This run uses the IHP SG13G2 PDK with a modified .lib file. The gates' delay, capacitance and power values were changed, so the results differ from those of the original IHP SG13G2. The other PDK files (.lef, .gds, wire RC) are unchanged.

### config.mk
export PLATFORM = ihp-sg13g2
export DESIGN_NAME = key_expansion_flat
export DESIGN_NICKNAME = d
export VERILOG_FILES = /design/src/rtl/key_expansion_if.sv /design/src/rtl/key_expansion.sv /design/src/flat_wrapper.sv
export SDC_FILE = /design/constraint.sdc
export NUM_CORES = 2
export LEC_CHECK = 0
export BUFFER_PORTS_ARGS = -buffer_cell sg13g2_buf_2
export CORE_MARGIN = 24
export CORE_UTILIZATION = 45
export DETAILED_ROUTE_END_ITERATION = 10
export GPL_ROUTABILITY_DRIVEN = 0
export LIB_FILES = /design/modified/sg13g2_stdcell_typ_1p20V_25C.lib
export PLACE_DENSITY = 0.73
export SLEW_MARGIN = 15
export SYNTH_ARGS = -nofsm -noshare
export SYNTH_HDL_FRONTEND = slang
export SYNTH_SLANG_ARGS = --single-unit
### constraint.sdc
create_clock -name i_clk -period 4.28 [get_ports i_clk]
set_clock_uncertainty 0.1 [all_clocks]
set_input_delay 0.856 -clock i_clk [delete_from_list [all_inputs] [get_ports i_clk]]
set_output_delay 0.856 -clock i_clk [all_outputs]
set_load 0.02 [all_outputs]
### src/rtl/key_expansion_if.sv
// ---------------------------------------------------------------------------
// key_expansion_if
// Groups the control, key-load and round-key read signals of key_expansion.
//   start      : request to expand key_in (ignored while busy)
//   key_in     : 128-bit cipher key, byte 0 in [127:120]
//   busy       : expansion in progress
//   done       : one-cycle pulse when the last round key has been written
//   keys_valid : key store holds a complete schedule for the last accepted key
//   rk_addr    : round-key read index
//   rk_out     : registered read data for rk_addr (one cycle latency)
// master = requester side, slave = key_expansion side.
// ---------------------------------------------------------------------------
interface key_expansion_if;
  logic         start;
  logic [127:0] key_in;
  logic         busy;
  logic         done;
  logic         keys_valid;
  logic [3:0]   rk_addr;
  logic [127:0] rk_out;

  modport master (
    output start, key_in, rk_addr,
    input  busy, done, keys_valid, rk_out
  );

  modport slave (
    input  start, key_in, rk_addr,
    output busy, done, keys_valid, rk_out
  );
endinterface

### src/rtl/key_expansion.sv
// ---------------------------------------------------------------------------
// key_expansion
// Sequential AES-128 key schedule. One accepted cipher key is expanded into
// round keys 0..NR, one round key per clock, into an internal key store that
// is served through a registered random-access read port.
// Ports:
//   i_clk : single clock, rising edge
//   i_rst : synchronous active-high reset
//   bus   : key_expansion_if.slave (start/key_in/busy/done/keys_valid,
//           rk_addr/rk_out read port)
// Parameter NR (1..10): number of rounds; below 10 for reduced-round builds.
//
// sub_bytes (same file): byte-wise AES S-box over numbytes bytes, used here
// as SubWord with numbytes = 4.
// ---------------------------------------------------------------------------

module sub_bytes #(
  parameter int numbytes = 4
) (
  input  logic [8*numbytes-1:0] i_bytes,
  output logic [8*numbytes-1:0] o_bytes
);
  // FIPS-197 S-box, entry 0 in the most significant byte.
  localparam logic [2047:0] SBOX = {
    128'h637c777bf26b6fc53001672bfed7ab76,
    128'hca82c97dfa5947f0add4a2af9ca472c0,
    128'hb7fd9326363ff7cc34a5e5f171d83115,
    128'h04c723c31896059a071280e2eb27b275,
    128'h09832c1a1b6e5aa0523bd6b329e32f84,
    128'h53d100ed20fcb15b6acbbe394a4c58cf,
    128'hd0efaafb434d338545f9027f503c9fa8,
    128'h51a3408f929d38f5bcb6da2110fff3d2,
    128'hcd0c13ec5f974417c4a77e3d645d1973,
    128'h60814fdc222a908846eeb814de5e0bdb,
    128'he0323a0a4906245cc2d3ac629195e479,
    128'he7c8376d8dd54ea96c56f4ea657aae08,
    128'hba78252e1ca6b4c6e8dd741f4bbd8b8a,
    128'h703eb5664803f60e613557b986c11d9e,
    128'he1f8981169d98e949b1e87e9ce5528df,
    128'h8ca1890dbfe6426841992d0fb054bb16
  };

  genvar gi;
  generate
    for (gi = 0; gi < numbytes; gi++) begin : g_byte
      // Entry x sits at bit offset (255 - x) * 8 = {~x, 3'b000}.
      assign o_bytes[8*gi +: 8] = SBOX[{~i_bytes[8*gi +: 8], 3'b000} +: 8];
    end
  endgenerate
endmodule

module key_expansion #(
  parameter int NR = 10
) (
  input  logic          i_clk,
  input  logic          i_rst,
  key_expansion_if.slave bus
);
  localparam logic [3:0] NR_L = 4'(NR);

  typedef enum logic {
    S_IDLE   = 1'b0,
    S_EXPAND = 1'b1
  } state_t;

  state_t       r_state, w_state_next;
  logic [3:0]   r_cnt, w_cnt_next;
  logic [127:0] r_work, w_work_next;
  logic         r_done, w_done_next;
  logic         r_keys_valid, w_keys_valid_next;

  logic         w_we;
  logic [3:0]   w_waddr;
  logic [127:0] w_wdata;

  // Store depth is the full 4-bit address space so rk_addr indexes it
  // directly; only entries 0..NR are ever written.
  logic [127:0] r_store [16];
  logic [127:0] r_rk_out;

  // ---------------- next-round-key datapath ----------------
  logic [31:0]  w_w0, w_w1, w_w2, w_w3;
  logic [31:0]  w_rot, w_sub, w_temp;
  logic [31:0]  w_w4, w_w5, w_w6, w_w7;
  logic [127:0] w_next_key;
  logic [7:0]   w_rcon;

  assign {w_w0, w_w1, w_w2, w_w3} = r_work;
  assign w_rot = {w_w3[23:0], w_w3[31:24]};

  sub_bytes #(.numbytes(4)) u_sub_word (
    .i_bytes (w_rot),
    .o_bytes (w_sub)
  );

  // The counter equals the round number of the key being produced.
  always_comb begin
    w_rcon = 8'h00;
    case (r_cnt)
      4'd1:    w_rcon = 8'h01;
      4'd2:    w_rcon = 8'h02;
      4'd3:    w_rcon = 8'h04;
      4'd4:    w_rcon = 8'h08;
      4'd5:    w_rcon = 8'h10;
      4'd6:    w_rcon = 8'h20;
      4'd7:    w_rcon = 8'h40;
      4'd8:    w_rcon = 8'h80;
      4'd9:    w_rcon = 8'h1b;
      4'd10:   w_rcon = 8'h36;
      default: w_rcon = 8'h00;
    endcase
  end

  assign w_temp     = w_sub ^ {w_rcon, 24'h000000};
  assign w_w4       = w_w0 ^ w_temp;
  assign w_w5       = w_w4 ^ w_w1;
  assign w_w6       = w_w5 ^ w_w2;
  assign w_w7       = w_w6 ^ w_w3;
  assign w_next_key = {w_w4, w_w5, w_w6, w_w7};

  // ---------------- FSM ----------------
  always_comb begin
    w_state_next      = r_state;
    w_cnt_next        = r_cnt;
    w_work_next       = r_work;
    w_done_next       = 1'b0;
    w_keys_valid_next = r_keys_valid;
    w_we              = 1'b0;
    w_waddr           = r_cnt;
    w_wdata           = w_next_key;

    case (r_state)
      S_IDLE: begin
        if (bus.start) begin
          w_state_next      = S_EXPAND;
          w_cnt_next        = 4'd1;
          w_work_next       = bus.key_in;
          w_keys_valid_next = 1'b0;
          w_we              = 1'b1;
          w_waddr           = 4'd0;
          w_wdata           = bus.key_in;
        end
      end
      S_EXPAND: begin
        w_we        = 1'b1;
        w_work_next = w_next_key;
        w_cnt_next  = r_cnt + 4'd1;
        if (r_cnt == NR_L) begin
          w_state_next      = S_IDLE;
          w_cnt_next        = 4'd0;
          w_done_next       = 1'b1;
          w_keys_valid_next = 1'b1;
        end
      end
      default: w_state_next = S_IDLE;
    endcase
  end

  always_ff @(posedge i_clk) begin
    if (i_rst) begin
      r_state      <= S_IDLE;
      r_cnt        <= 4'd0;
      r_work       <= 128'h0;
      r_done       <= 1'b0;
      r_keys_valid <= 1'b0;
    end else begin
      r_state      <= w_state_next;
      r_cnt        <= w_cnt_next;
      r_work       <= w_work_next;
      r_done       <= w_done_next;
      r_keys_valid <= w_keys_valid_next;
    end
  end

  // ---------------- key store ----------------
  // Not reset; contents are meaningless until keys_valid is set.
  always_ff @(posedge i_clk) begin
    if (w_we && !i_rst) begin
      r_store[w_waddr] <= w_wdata;
    end
  end

  // Registered read: a same-edge write to the addressed entry is not seen
  // until the following edge (read-before-write).
  always_ff @(posedge i_clk) begin
    if (i_rst) begin
      r_rk_out <= 128'h0;
    end else if (bus.rk_addr <= NR_L) begin
      r_rk_out <= r_store[bus.rk_addr];
    end else begin
      r_rk_out <= 128'h0;
    end
  end

  assign bus.busy       = (r_state == S_EXPAND);
  assign bus.done       = r_done;
  assign bus.keys_valid = r_keys_valid;
  assign bus.rk_out     = r_rk_out;
endmodule

### src/flat_wrapper.sv
// flat-port wrapper written by rule: the top's interface ports become plain ports
module key_expansion_flat 
#(
  parameter int NR = 10
)
  (i_clk, i_rst, bus_start, bus_key_in, bus_rk_addr, bus_busy, bus_done, bus_keys_valid, bus_rk_out);
  key_expansion_if bus_i ();
  input  logic i_clk;
  input  logic i_rst;
  input wire logic [$bits(bus_i.start)-1:0] bus_start;
  input wire logic [$bits(bus_i.key_in)-1:0] bus_key_in;
  input wire logic [$bits(bus_i.rk_addr)-1:0] bus_rk_addr;
  output wire logic [$bits(bus_i.busy)-1:0] bus_busy;
  output wire logic [$bits(bus_i.done)-1:0] bus_done;
  output wire logic [$bits(bus_i.keys_valid)-1:0] bus_keys_valid;
  output wire logic [$bits(bus_i.rk_out)-1:0] bus_rk_out;
  assign bus_i.start = bus_start;
  assign bus_i.key_in = bus_key_in;
  assign bus_i.rk_addr = bus_rk_addr;
  assign bus_busy = bus_i.busy;
  assign bus_done = bus_i.done;
  assign bus_keys_valid = bus_i.keys_valid;
  assign bus_rk_out = bus_i.rk_out;
  key_expansion #(.NR(NR)) u_core (.i_clk(i_clk), .i_rst(i_rst), .bus(bus_i));
endmodule
### ihp-sg13g2_excerpts/config.mk
# Some lines of ihp-sg13g2/config.mk
# The design's config.mk overrides what is set with ?=.
export DONT_USE_CELLS += \
sg13g2_lgcp_1 \
sg13g2_sighold \
sg13g2_slgcp_1 \
sg13g2_dfrbp_2
export IO_PLACER_V ?= Metal2
export IO_PLACER_H ?= Metal3
export MIN_ROUTING_LAYER    ?= Metal2
export MAX_ROUTING_LAYER    ?= Metal5
### ihp-sg13g2_excerpts/tech.lef
# Some lines of ihp-sg13g2/lef/sg13g2_tech.lef
LAYER Metal1
  TYPE ROUTING ;
  DIRECTION HORIZONTAL ;
  PITCH 0.42 ;
  WIDTH 0.16 ;
END Metal1
LAYER Metal2
  TYPE ROUTING ;
  DIRECTION VERTICAL ;
  PITCH 0.48 ;
  WIDTH 0.20 ;
END Metal2
LAYER Metal3
  TYPE ROUTING ;
  DIRECTION HORIZONTAL ;
  PITCH 0.42 ;
  WIDTH 0.20 ;
END Metal3
LAYER Metal4
  TYPE ROUTING ;
  DIRECTION VERTICAL ;
  PITCH 0.48 ;
  WIDTH 0.20 ;
END Metal4
LAYER Metal5
  TYPE ROUTING ;
  DIRECTION HORIZONTAL ;
  PITCH 0.42 ;
  WIDTH 0.20 ;
END Metal5
# Some lines of ihp-sg13g2/lef/sg13g2_stdcell.lef
SITE CoreSite
  CLASS CORE ;
  SIZE 0.48 BY 3.78 ;
END CoreSite
### ihp-sg13g2_excerpts/setRC.tcl
# Some lines of ihp-sg13g2/setRC.tcl
# Resistance in kohm and capacitance in pF, per um of wire. Final timing uses extracted values instead.
set_layer_rc -layer Metal2 -resistance 2.53519E-03 -capacitance 1.69121E-04
set_layer_rc -layer Metal3 -resistance 1.54329E-03 -capacitance 1.82832E-04
set_layer_rc -layer Metal4 -resistance 6.31424E-04 -capacitance 1.66454E-04
set_layer_rc -layer Metal5 -resistance 6.84051E-04 -capacitance 8.57431E-05
set_wire_rc -signal -resistance 2.07259E-03 -capacitance 1.73072E-04
set_wire_rc -clock -resistance 2.48603E-03 -capacitance 1.44812E-04
### ihp-sg13g2_excerpts/modified/cells.lib
/* modified .lib (not the original values) */
/* An excerpt, not the whole library; the values are the modified ones that the flow read. Cells:
   for some kinds of gate, the type with the most instances after synthesis. It also covers part of
   the worst setup path after synthesis. Delay tables are given for some arcs of that path, cut to
   the rows and columns near its slews and loads. Of an arc's conditions, only those that set its
   delay on the path are kept. Further tables are examples, with their first few index points only.
   Other cells, attributes and tables are omitted. */
/* /design/modified/sg13g2_stdcell_typ_1p20V_25C.lib (modified) */
library (sg13g2_stdcell_typ_1p20V_25C) {
  delay_model : table_lookup;
  capacitive_load_unit (1,pf);
  leakage_power_unit : "1pW";
  time_unit : "1ns";
  voltage_unit : "1V";
  nom_voltage : 1.2;
  power_lut_template (POWER_7x7ds1) {
    variable_1 : input_transition_time;
    variable_2 : total_output_net_capacitance;
  }
  lu_table_template (TIMING_DELAY_7x7ds1) {
    variable_1 : input_net_transition;
    variable_2 : total_output_net_capacitance;
  }
  power_lut_template (passive_POWER_7x1ds1) {
    variable_1 : input_transition_time;
  }
  cell (sg13g2_a21oi_1) {
    area : 9.072;
    cell_leakage_power : 267.876;
    pin (Y) {
      direction : "output";
      function : "!((A1*A2)+B1)";
      max_capacitance : 0.3;
      timing () {
        related_pin : "A2";
        timing_sense : negative_unate;
        timing_type : combinational;
        cell_rise (TIMING_DELAY_7x7ds1) {
          index_1 ("0.0186, 0.0966, 0.174");
          index_2 ("0.001, 0.0234, 0.039");
          values ( \
            "0.0390113, 0.13238, 0.196527", \
            "0.0590184, 0.155942, 0.220189", \
            "0.0710966, 0.175708, 0.240573" \
          );
        }
      }
    }
    pin (A1) {
      direction : "input";
      capacitance : 0.00328517;
      rise_capacitance : 0.00325465;
      fall_capacitance : 0.00331569;
    }
    pin (A2) {
      direction : "input";
      capacitance : 0.00332394;
      rise_capacitance : 0.00337444;
      fall_capacitance : 0.00327344;
    }
    pin (B1) {
      direction : "input";
      capacitance : 0.00313734;
      rise_capacitance : 0.00321419;
      fall_capacitance : 0.00306049;
    }
  }
  cell (sg13g2_and2_1) {
    area : 9.072;
    cell_leakage_power : 203.663;
    pin (X) {
      direction : "output";
      function : "(A*B)";
      max_capacitance : 0.3;
      timing () {
        related_pin : "A";
        timing_sense : positive_unate;
        timing_type : combinational;
        cell_rise (TIMING_DELAY_7x7ds1) {
          index_1 ("0.0186, 0.0966");
          index_2 ("0.001, 0.0234");
          values ( \
            "0.0404415, 0.0824", \
            "0.0600772, 0.102629" \
          );
        }
      }
    }
    pin (A) {
      direction : "input";
      capacitance : 0.00310192;
      rise_capacitance : 0.00310413;
      fall_capacitance : 0.0030997;
    }
    pin (B) {
      direction : "input";
      capacitance : 0.00309407;
      rise_capacitance : 0.00315919;
      fall_capacitance : 0.00302894;
    }
  }
  cell (sg13g2_buf_1) {
    area : 7.2576;
    cell_leakage_power : 232.769;
    pin (X) {
      direction : "output";
      function : "A";
      max_capacitance : 0.3;
      timing () {
        related_pin : "A";
        timing_sense : positive_unate;
        timing_type : combinational;
        cell_rise (TIMING_DELAY_7x7ds1) {
          index_1 ("0.0186, 0.0966");
          index_2 ("0.001, 0.0234, 0.039, 0.0648, 0.108, 0.18");
          values ( \
            "0.0392637, 0.0910989, 0.125524, 0.182347, 0.277266, 0.435462", \
            "0.0655497, 0.11789, 0.152371, 0.209105, 0.304169, 0.462289" \
          );
        }
      }
    }
    pin (A) {
      direction : "input";
      capacitance : 0.0028066;
      rise_capacitance : 0.00284299;
      fall_capacitance : 0.00277022;
    }
  }
  cell (sg13g2_dfrbpq_1) {
    area : 48.9888;
    cell_leakage_power : 816.826;
    pin (Q) {
      direction : "output";
      function : "IQ";
      max_capacitance : 0.3;
      timing () {
        related_pin : "CLK";
        timing_sense : non_unate;
        timing_type : rising_edge;
        cell_rise (TIMING_DELAY_7x7ds1) {
          index_1 ("0.0186, 0.0966, 0.174");
          index_2 ("0.001, 0.0234");
          values ( \
            "0.107855, 0.152874", \
            "0.133779, 0.179194", \
            "0.151491, 0.196822" \
          );
        }
      }
    }
    pin (CLK) {
      direction : "input";
      capacitance : 0.0026312;
      rise_capacitance : 0.00282088;
      fall_capacitance : 0.00240989;
      internal_power () {
        rise_power (passive_POWER_7x1ds1) {
          index_1 ("0.0186, 0.0966");
          values ( \
            "0.0148027, 0.0142851" \
          );
        }
      }
    }
    pin (D) {
      direction : "input";
      capacitance : 0.00134864;
      rise_capacitance : 0.00133905;
      fall_capacitance : 0.00135823;
    }
    pin (RESET_B) {
      direction : "input";
      capacitance : 0.00483233;
      rise_capacitance : 0.00484176;
      fall_capacitance : 0.00482446;
    }
    ff (IQ,IQN) {
      clear : "RESET_B'";
      clocked_on : "CLK";
      next_state : "D";
    }
  }
  cell (sg13g2_inv_1) {
    area : 5.4432;
    cell_leakage_power : 76.8639;
    pin (Y) {
      direction : "output";
      function : "!(A)";
      max_capacitance : 0.3;
      timing () {
        related_pin : "A";
        timing_sense : negative_unate;
        timing_type : combinational;
        cell_rise (TIMING_DELAY_7x7ds1) {
          index_1 ("0.0186, 0.0966");
          index_2 ("0.001, 0.0234");
          values ( \
            "0.0203591, 0.0840479", \
            "0.0394351, 0.126105" \
          );
        }
      }
    }
    pin (A) {
      direction : "input";
      capacitance : 0.00349829;
      rise_capacitance : 0.00356142;
      fall_capacitance : 0.00343517;
    }
  }
  cell (sg13g2_mux2_1) {
    area : 18.144;
    pin (X) {
      direction : "output";
      function : "(!S*A0)+(S*A1)";
      max_capacitance : 0.3;
      timing () {
        related_pin : "A1";
        timing_sense : positive_unate;
        timing_type : combinational;
        cell_fall (TIMING_DELAY_7x7ds1) {
          index_1 ("0.0186, 0.0966");
          index_2 ("0.001, 0.0234");
          values ( \
            "0.0950536, 0.168333", \
            "0.126102, 0.200348" \
          );
        }
      }
    }
    pin (A0) {
      direction : "input";
      capacitance : 0.00275274;
      rise_capacitance : 0.00279478;
      fall_capacitance : 0.0027107;
    }
    pin (A1) {
      direction : "input";
      capacitance : 0.00285576;
      rise_capacitance : 0.00289763;
      fall_capacitance : 0.0028139;
    }
    pin (S) {
      direction : "input";
      capacitance : 0.00499981;
      rise_capacitance : 0.00504562;
      fall_capacitance : 0.00495399;
    }
  }
  cell (sg13g2_mux4_1) {
    area : 38.1024;
    cell_leakage_power : 730.011;
    pin (X) {
      direction : "output";
      function : "(A0*(!S0*!S1))+(A1*(S0*!S1))+(A2*(!S0*S1))+(A3*(S0*S1))";
      max_capacitance : 0.3;
      timing () {
        related_pin : "S0";
        timing_sense : negative_unate;
        timing_type : combinational;
        when : "(A2 * !A3 * S1)";
        cell_fall (TIMING_DELAY_7x7ds1) {
          index_1 ("0.174, 0.3294, 0.6408");
          index_2 ("0.001, 0.0234, 0.039");
          values ( \
            "0.254491, 0.333592, 0.37269", \
            "0.290911, 0.369825, 0.408764", \
            "0.345322, 0.424498, 0.463308" \
          );
        }
      }
      internal_power () {
        related_pin : "S1";
        rise_power (POWER_7x7ds1) {
          index_1 ("0.0186, 0.0966");
          index_2 ("0.001, 0.0234");
          values ( \
            "0.0075852, 0.00789038", \
            "0.00788447, 0.00825412" \
          );
        }
      }
    }
    pin (A0) {
      direction : "input";
      capacitance : 0.00275458;
      rise_capacitance : 0.00279762;
      fall_capacitance : 0.00271153;
    }
    pin (A1) {
      direction : "input";
      capacitance : 0.00273214;
      rise_capacitance : 0.00277254;
      fall_capacitance : 0.00269175;
    }
    pin (A2) {
      direction : "input";
      capacitance : 0.00275324;
      rise_capacitance : 0.00279457;
      fall_capacitance : 0.00271191;
    }
    pin (A3) {
      direction : "input";
      capacitance : 0.00281438;
      rise_capacitance : 0.00285456;
      fall_capacitance : 0.0027742;
    }
    pin (S0) {
      direction : "input";
      capacitance : 0.00816629;
      rise_capacitance : 0.00973235;
      fall_capacitance : 0.00660023;
    }
    pin (S1) {
      direction : "input";
      capacitance : 0.00496787;
      rise_capacitance : 0.00502257;
      fall_capacitance : 0.00491317;
    }
  }
  cell (sg13g2_nand2_1) {
    area : 7.2576;
    cell_leakage_power : 184.428;
    pin (Y) {
      direction : "output";
      function : "!(A*B)";
      max_capacitance : 0.3;
      timing () {
        related_pin : "A";
        timing_sense : negative_unate;
        timing_type : combinational;
        cell_rise (TIMING_DELAY_7x7ds1) {
          index_1 ("0.0186, 0.0966, 0.174");
          index_2 ("0.001, 0.0234");
          values ( \
            "0.0159026, 0.0608022", \
            "0.0305939, 0.0906591", \
            "0.0379255, 0.114316" \
          );
        }
      }
    }
    pin (A) {
      direction : "input";
      capacitance : 0.00323224;
      rise_capacitance : 0.00327896;
      fall_capacitance : 0.00318553;
    }
    pin (B) {
      direction : "input";
      capacitance : 0.00333549;
      rise_capacitance : 0.00346755;
      fall_capacitance : 0.00320342;
    }
  }
  cell (sg13g2_nor2_1) {
    area : 7.2576;
    cell_leakage_power : 95.362;
    pin (Y) {
      direction : "output";
      function : "!(A+B)";
      max_capacitance : 0.3;
      timing () {
        related_pin : "B";
        timing_sense : negative_unate;
        timing_type : combinational;
        cell_fall (TIMING_DELAY_7x7ds1) {
          index_1 ("0.0186, 0.0966");
          index_2 ("0.001, 0.0234");
          values ( \
            "0.0195254, 0.0656291", \
            "0.0384449, 0.106605" \
          );
        }
      }
    }
    pin (A) {
      direction : "input";
      capacitance : 0.00304068;
      rise_capacitance : 0.00301218;
      fall_capacitance : 0.00306918;
    }
    pin (B) {
      direction : "input";
      capacitance : 0.00291906;
      rise_capacitance : 0.00299277;
      fall_capacitance : 0.00284534;
    }
  }
  cell (sg13g2_o21ai_1) {
    area : 9.072;
    cell_leakage_power : 149.435;
    pin (Y) {
      direction : "output";
      function : "!((A1+A2)*B1)";
      max_capacitance : 0.3;
      timing () {
        related_pin : "A1";
        timing_sense : negative_unate;
        timing_type : combinational;
        cell_rise (TIMING_DELAY_7x7ds1) {
          index_1 ("0.0186, 0.0966");
          index_2 ("0.001, 0.0234, 0.039");
          values ( \
            "0.0634994, 0.212446, 0.314435", \
            "0.0905809, 0.24323, 0.345488" \
          );
        }
      }
      internal_power () {
        related_pin : "B1";
        rise_power (POWER_7x7ds1) {
          index_1 ("0.0186, 0.0966");
          index_2 ("0.001, 0.0234, 0.039");
          values ( \
            "0.00177792, 0.00231708, 0.00230907", \
            "0.00161691, 0.00206929, 0.0021102" \
          );
        }
      }
    }
    pin (A1) {
      direction : "input";
      capacitance : 0.00421444;
      rise_capacitance : 0.00433023;
      fall_capacitance : 0.00409865;
    }
    pin (A2) {
      direction : "input";
      capacitance : 0.00417575;
      rise_capacitance : 0.00440942;
      fall_capacitance : 0.00394207;
    }
    pin (B1) {
      direction : "input";
      capacitance : 0.00401204;
      rise_capacitance : 0.00412453;
      fall_capacitance : 0.00389955;
    }
  }
  cell (sg13g2_or2_1) {
    area : 9.072;
    cell_leakage_power : 128.682;
    pin (X) {
      direction : "output";
      function : "(A+B)";
      max_capacitance : 0.3;
      timing () {
        related_pin : "A";
        timing_sense : positive_unate;
        timing_type : combinational;
        cell_rise (TIMING_DELAY_7x7ds1) {
          index_1 ("0.0186, 0.0966");
          index_2 ("0.001, 0.0234, 0.039");
          values ( \
            "0.0501664, 0.108883, 0.147539", \
            "0.0832421, 0.142425, 0.181127" \
          );
        }
      }
    }
    pin (A) {
      direction : "input";
      capacitance : 0.00345625;
      rise_capacitance : 0.00344302;
      fall_capacitance : 0.00346947;
    }
    pin (B) {
      direction : "input";
      capacitance : 0.00321597;
      rise_capacitance : 0.00328854;
      fall_capacitance : 0.00314338;
    }
  }
  cell (sg13g2_tiehi) {
    area : 7.2576;
    cell_leakage_power : 94.6477;
    pin (L_HI) {
      direction : "output";
      function : "1";
    }
  }
  cell (sg13g2_xnor2_1) {
    area : 14.5152;
    cell_leakage_power : 465.493;
    pin (Y) {
      direction : "output";
      function : "!(A^B)";
      max_capacitance : 0.3;
      timing () {
        related_pin : "A";
        timing_sense : non_unate;
        timing_type : combinational;
        cell_rise (TIMING_DELAY_7x7ds1) {
          index_1 ("0.0186, 0.0966, 0.174");
          index_2 ("0.001, 0.0234");
          values ( \
            "0.0538521, 0.184551", \
            "0.0811184, 0.216397", \
            "0.0980567, 0.243903" \
          );
        }
      }
    }
    pin (A) {
      direction : "input";
      capacitance : 0.00590288;
      rise_capacitance : 0.00593773;
      fall_capacitance : 0.00586803;
    }
    pin (B) {
      direction : "input";
      capacitance : 0.00534273;
      rise_capacitance : 0.00536509;
      fall_capacitance : 0.00532036;
    }
  }
}
# results with the modified .lib
; ---- After elaboration in Yosys (flattened, before gate mapping)
; Memories as Yosys holds them, arrays and structs flattened. A register that Yosys moved wholly into a read port is not among the register bits.
; Index checks and enable logic that the tools add are counted.
[classes]
addsub = 1
order_cmp = 1
eq_ne = 3
n_shift = 4
mux = 21
bitwise_logic = 11
reduce_logical = 5
[op_table]
columns = cell, n
row1 = $shiftx A2048 B12 Y8 const A, 4
row2 = $mux W128, 3
row3 = $pmux W128 S2, 1
row4 = $xor A32 B32 Y32, 5
row5 = $not A8 Y8, 4
row6 = $mux W4, 6
row7 = $pmux W4 S2, 1
row8 = $mux W1, 7
row9 = $pmux W1 S2, 3
row10 = $add A4 B1 Y4 const B, 1
row11 = $eq A4 B4 Y1 const B, 1
row12 = $le A4 B4 Y1 const B, 1
row13 = $ne A2 B2 Y1 const B, 2
row14 = $reduce_or A2 Y1, 2
row15 = $not A1 Y1, 2
row16 = $reduce_and A2 Y1, 1
row17 = $logic_and A1 B1 Y1, 1
row18 = $logic_not A1 Y1, 1
[word_totals]
ff_bits = 135
ram_bits = 2048
rom_bits = 128
input_bits = 135
output_inout_bits = 131
elab_cells = 53
mem_count = 2
[memory_table]
columns = memory, words, width, rd, rd_ports_with_merged_regs, write_ports, line
row1 = u_core.r_store, 16, 128, 1, 1, 1, key_expansion.sv:78  ; logic [127:0] r_store [16];
row2 = (no name shown), 16, 8, 1, 1, 0, key_expansion.sv:99  ; case (r_cnt)

; ---- Depth between registers and ports, before layout
[depth]
ltp_word = 9
depth_mapped = 17

; ---- Cells and area by module
; A second synthesis with hierarchy kept.
[unflattened]
hier_cells = 12064
area_unflattened_um2 = 222022.9
[modules_own_cells]
columns = module, instances, cells_each, area_each_um2, seq_area_each_um2
row1 = key_expansion, 1, 9483, 194594.3, 113605.0
row2 = sub_bytes, 1, 2581, 27428.6, 0.0

; ---- Least setup slack after synthesis
; Ideal clock, no wire load.
[synth_timing]
kind = input port to flip-flop
from = input port bus_rk_addr[0]
to = register u_core.r_rk_out[10] (netlist: u_core.bus.rk_out[10]), read port of u_core.r_store
setup_time_ns = 0.083
t_arrival_ns = 1.872
slack_ns = 2.224
stages = 8
n_path_buf = 4
path_cell_list = buf_1 > buf_1 > buf_1 > buf_1 > mux4_1 > mux2_1 > a21oi_1 > nor2_1
[synth_via]
elab_chain_cells = 3
[synth_rtl]
columns = element, line
row1 = start: declaration, flat_wrapper.sv:12  ; input wire logic [$bits(bus_i.rk_addr)-1:0] bus_rk_addr;
row2 = $le A4 B4 Y1, key_expansion.sv:188  ; end else if (bus.rk_addr <= NR_L) begin
row3 = $not A1 Y1 (no line), --
row4 = $reduce_or A2 Y1 (no line), --
row5 = end: declaration, key_expansion.sv:79  ; logic [127:0] r_rk_out;
; Several ways; a longest one is shown, not always the timed one.
; A chain may end at the register's enable or synchronous reset.

; ---- Final worst setup path
[layout_timing]
from = register u_core.r_work[19]
to = memory u_core.r_store[5][94]
[layout_via]
elab_chain_cells = 7
[layout_rtl]
columns = element, line
row1 = start: declaration, key_expansion.sv:68  ; logic [127:0] r_work, w_work_next;
row2 = start signal: assignment, key_expansion.sv:169  ; r_work <= w_work_next;
row3 = $not A8 Y8 (*), key_expansion.sv:47  ; assign o_bytes[8*gi +: 8] = SBOX[{~i_bytes[8*gi +: 8], 3'b000} +: 8];
row4 = $shiftx A2048 B12 Y8 (*), key_expansion.sv:47
row5 = $xor A32 B32 Y32 (*), key_expansion.sv:114  ; assign w_temp = w_sub ^ {w_rcon, 24'h000000};
row6 = $xor A32 B32 Y32 (*), key_expansion.sv:115  ; assign w_w4 = w_w0 ^ w_temp;
row7 = $xor A32 B32 Y32 (*), key_expansion.sv:116  ; assign w_w5 = w_w4 ^ w_w1;
row8 = $mux W128, key_expansion.sv:134  ; if (bus.start) begin
row9 = $mux W128 (*), key_expansion.sv:132  ; case (r_state)
row10 = end: declaration, key_expansion.sv:78
; Every way passes the cells marked *; elsewhere a longest branch is shown, timed or not.

; ---- Cells and area after synthesis, for the excerpt's cell types
[synth_cells_by_type]
columns = lib_cell, n, total_area_um2
row1 = o21ai_1, 2530, 22952.2
row2 = nand2_1, 2464, 17882.7
row3 = dfrbpq_1, 2319, 113605.0
row4 = buf_1, 901, 6539.1
row5 = a21oi_1, 750, 6804.0
row6 = mux4_1, 514, 19584.6
row7 = nor2_1, 507, 3679.6
row8 = xnor2_1, 220, 3193.3
row9 = mux2_1, 212, 3846.5
row10 = inv_1, 95, 517.1
row11 = and2_1, 88, 798.3
row12 = or2_1, 65, 589.7
row13 = tiehi, 1, 7.3
row14 = other types (29), 2061, 25850.9
row15 = total, 12727, 225850.4

; ---- Cell delays on the worst setup path before layout
; Ideal clock, no wire load.
[synth_path_start]
kind = input port to flip-flop
port_arrival_ns = 0.8560
[synth_arcs]
columns = lib_cell, arc, edge_in_out, input_transition_ns, fanout, load_cap_pF, cell_delay_ns, out_arrival_ns
row1 = buf_1, A to X, rise to rise, 0.0000, 4, 0.0114, 0.0569, 0.9129
row2 = buf_1, A to X, rise to rise, 0.0438, 8, 0.0232, 0.0992, 1.0121
row3 = buf_1, A to X, rise to rise, 0.0812, 7, 0.0199, 0.1044, 1.1166
row4 = buf_1, A to X, rise to rise, 0.0714, 10, 0.0973, 0.2720, 1.3886
row5 = mux4_1, S0 to X, rise to fall, 0.3176, 1, 0.0028, 0.2945, 1.6831
row6 = mux2_1, A1 to X, fall to fall, 0.0427, 1, 0.0033, 0.1121, 1.7952
row7 = a21oi_1, A2 to Y, fall to rise, 0.0358, 1, 0.0030, 0.0518, 1.8470
row8 = nor2_1, B to Y, rise to fall, 0.0383, 1, 0.0014, 0.0251, 1.8722
[synth_path_end]
t_arrival_ns = 1.8722
required_ns = 4.0966
slack_ns = 2.2245

# results with the modified .lib
==> run_results.csv <==
group,metric,value,unit
timing,fmax,297,MHz
clock_network,cts-root-buf,"buf_16",
worst_setup_path,crit_path_max_incr_delay,0.73,ns
worst_setup_path,r2r-start,"u_core.r_work[19]$_SDFFE_PP0P_",
clock_network,numCtsBuffers,371,
timing,maxSlewViolCount,0,
timing,fin_crit,3.37,ns
worst_setup_path,rr_worst_depth,14,
logic_synthesis,avgSynthCellArea,17.7,um^2
floorplanning,core_area,498000,um^2
routing,drc,0,
run_status,violations,"fanout limit",
clock_network,clk_latency,0.43,ns
power,p_total,83.8,mW
final_layout,drive_gt1_frac,0.0491,
worst_hold_path,hold_depth,2,
routing,dr.max_layer_used,"Metal5",
worst_setup_path,end_kind,"register",
power,cellPowerDensity,324,nW/um^2
placed_design,detailed_place_hpwl,430000,um
global_routing,grt_pass1_wl,800000,um
floorplanning,dieWidth,756,um
routing,viasPerCell,6.54,
final_layout,fin_util,0.520,
routing,vias,104000,
timing,setup_viol,0,
worst_hold_path,holdPathEnd,"u_core.r_store[13][38]$_DFFE_PP_",
worst_setup_path,crit_top_cell,"buf_1",
logic_synthesis,synth-seq-area-share,0.503,
routing,drtAntennaViolNets,0,
clock_network,cts.clk_slew.worst_paths,0.02,ns
routing,dr_wl_metal4,49300,um
worst_hold_path,hold_class,"register to register",
worst_setup_path,crit_arrival,3.56,ns
timing,fin_crit_sh,0.787,
global_routing,grt.overflow.total,0,
floorplanning,ioPinCount,266,
clock_network,ctsHoldBuffers,0,
global_routing,grt_antenna_before_repair,46,
logic_synthesis,syn_inst,12700,
routing,wl_metal3,238000,um
final_layout,syn_to_final_growth,14.7,%
routing,wl_metal2,258000,um
timing,relSlewSlack,0.582,
floorplanning,start_util,0.454,
clock_network,cts.sinks,2319,
logic_synthesis,yosys_register_bits,2319,
floorplanning,tapCellCount,0,
global_routing,grt_start_max_net_pins,17,
logic_synthesis,yosysWarnings,1,
routing,drt_first_iter_violations,8597,
routing,firstDrtPassIters,6,
run_status,status,"finished with violations",
routing,wl_per_cell,34.6,um
worst_setup_path,cpMaxStageDelayCell,"o21ai_1",
logic_synthesis,synthFlopType,"dfrbpq_1",
worst_setup_path,worstPathCellList,"buf_1, buf_1, buf_1, buf_1, buf_1, nor3_1, a221oi_1, o21ai_1, a21o_1, o21ai_1, xnor2_1, nor2_1, buf_1, o21ai_1",
worst_setup_path,crit_fanout,8,
logic_synthesis,synthDistinctLibCells,42,
timing,drv_fanout,1,
power,leakage,27200,nW
worst_setup_path,r2r_setup_slack,0.91,ns
final_layout,fin_nets,16000,
worst_setup_path,critPathKind,"register to register",
global_routing,first_global_vias,102000,
clock_network,cts-resized-gates,0,
clock_network,htreeDepth,6,
timing,setup-tns-final,0,ns
clock_network,cts_buffer_depth,4,
power,ir_drop,26.4,mV
routing,wl,550000,um
worst_setup_path,start_kind,"register",
timing,worst_pin_slew,1.05,ns
worst_setup_path,required,4.47,ns
logic_synthesis,syn_area,226000,um^2
timing,setup_slack,0.911,ns
clock_network,cts_setup_buffers,0,
worst_setup_path,r2r_end,"u_core.r_store[5][94]$_DFFE_PP_",
floorplanning,die_h,756,um
placed_design,portBuffers,265,
clock_network,cts_tree,"built",
floorplanning,rows,186,
global_routing,grt.total_usage,0.118,
timing,rsz0062_at_grt,"false",
placed_design,place_ws,1.01,ns
timing,hold_violations,0,
floorplanning,dieArea,572000,um^2
worst_hold_path,hold_path.startpoint,"u_core.r_store[13][38]$_DFFE_PP_",
run,max_cap_violations,0,
cell usage after synthesis (212+ instances only):
master	instances	area [um^2]
a21oi_1	750	6800
buf_1	901	6540
buf_2	253	2300
buf_4	271	3930
dfrbpq_1	2319	114000
mux2_1	212	3850
mux4_1	514	19600
nand2_1	2464	17900
nand2b_1	295	2680
nor2_1	507	3680
o21ai_1	2530	23000
xnor2_1	220	3190
registers in the layout, summed over array words and instances, names as in the netlist:
name / cells
u_core.bus.busy: 1
u_core.bus.done: 1
u_core.bus.keys_valid: 1
u_core.bus.rk_out: 128
u_core.r_cnt: 4
u_core.r_store: 2048
u_core.r_work: 128
u_core.w_rcon: 8
metrics by stage:
| step | instance area (um^2) | instances | hold WS [ns] |
|---|---|---|---|
| after CTS | 259000 | 15900 | 0.101 |
| after detailed placement | 241000 | 15500 | 0.0973 |
| after global routing | 259000 | 15900 | 0.105 |
| after floorplan | 243000 | 15000 | 0.0880 |
| final | 259000 | 15900 | 0.0982 |
| after global placement | 241000 | 15500 | 0.0935 |
worst max-delay path, delay by kind of cell, from the launching register on:
family	cells	cell delay [ns]
buffers and inverters	6	1.00
AO/OA/AOI/OAI	5	1.11
AND/OR/NAND/NOR	2	0.47
flip-flops	1	0.18
XOR/XNOR	1	0.36
metal layers:
layer | GRT usage | vias up
Metal1 | - | 50300
Metal2 | 0.273 | 48200
Metal3 | 0.189 | 5051
Metal4 | 0.0191 | 467
Metal5 | 0.00194 | -
cell usage in the layout, fill, tap and decap left out, types with 5 or more instances in the layout:
master,n
o21ai_1,2530
nand2_1,2464
dfrbpq_1,2319
tiehi,2319
buf_1,1735
a21oi_1,750
mux4_1,514
nor2_1,507
buf_16,401
buf_2,308
nand2b_1,295
xnor2_1,220
mux2_1,212
a22oi_1,209
a221oi_1,169
nor2b_1,116
nor3_1,114
nand3_1,106
inv_1,95
a21o_1,90
and2_1,88
or2_1,65
xor2_1,46
nand4_1,35
nand3b_1,31
nor4_1,24
or3_1,23
and3_1,21
inv_2,15
antennanp,13
nor2_2,11
and4_1,10
or4_1,9
nor2b_2,8
buf_4,7
buf_8,7
inv_4,5
nor3_2,5
power by group:
part / internal [mW] / switching (mW)
registers: 43.3 / 0.971
clock network: 14.7 / 7.33
logic: 5.08 / 12.3
worst max path at each step:
stage | endpoint | cells after the start | startpoint
global route | u_core.r_store[5][94]$_DFFE_PP_ | 14 | u_core.r_work[19]$_SDFFE_PP0P_
global placement | u_core.r_store[5][94]$_DFFE_PP_ | 14 | u_core.r_work[19]$_SDFFE_PP0P_
floorplan | u_core.bus.rk_out[10]$_SDFF_PP0_ | 8 | bus_rk_addr[0]
detailed placement | u_core.r_store[1][94]$_DFFE_PP_ | 14 | u_core.r_work[19]$_SDFFE_PP0P_
CTS | u_core.r_store[5][94]$_DFFE_PP_ | 14 | u_core.r_work[19]$_SDFFE_PP0P_
finish | u_core.r_store[5][94]$_DFFE_PP_ | 14 | u_core.r_work[19]$_SDFFE_PP0P_
cell type report:
type | instances | area, um^2
tie | 2319 | 16800
antenna | 13 | 70.8
sequential | 2319 | 114000
fill | 27000 | 239000
inverter | 115 | 680
timing repair buffer | 2056 | 15600
multi-input combinational | 8685 | 94000
clock buffer | 402 | 18200
kinds of logic after synthesis:
| family | synth area share |
|---|---|
| buf+inv | 0.0809 |
| xor+xnor | 0.0171 |
| simple gates | 0.137 |
| other cells | 0.0000321 |
| flops | 0.503 |
| compound gates | 0.158 |
| mux | 0.104 |
No activity file was read; power rests on OpenSTA's default activity.
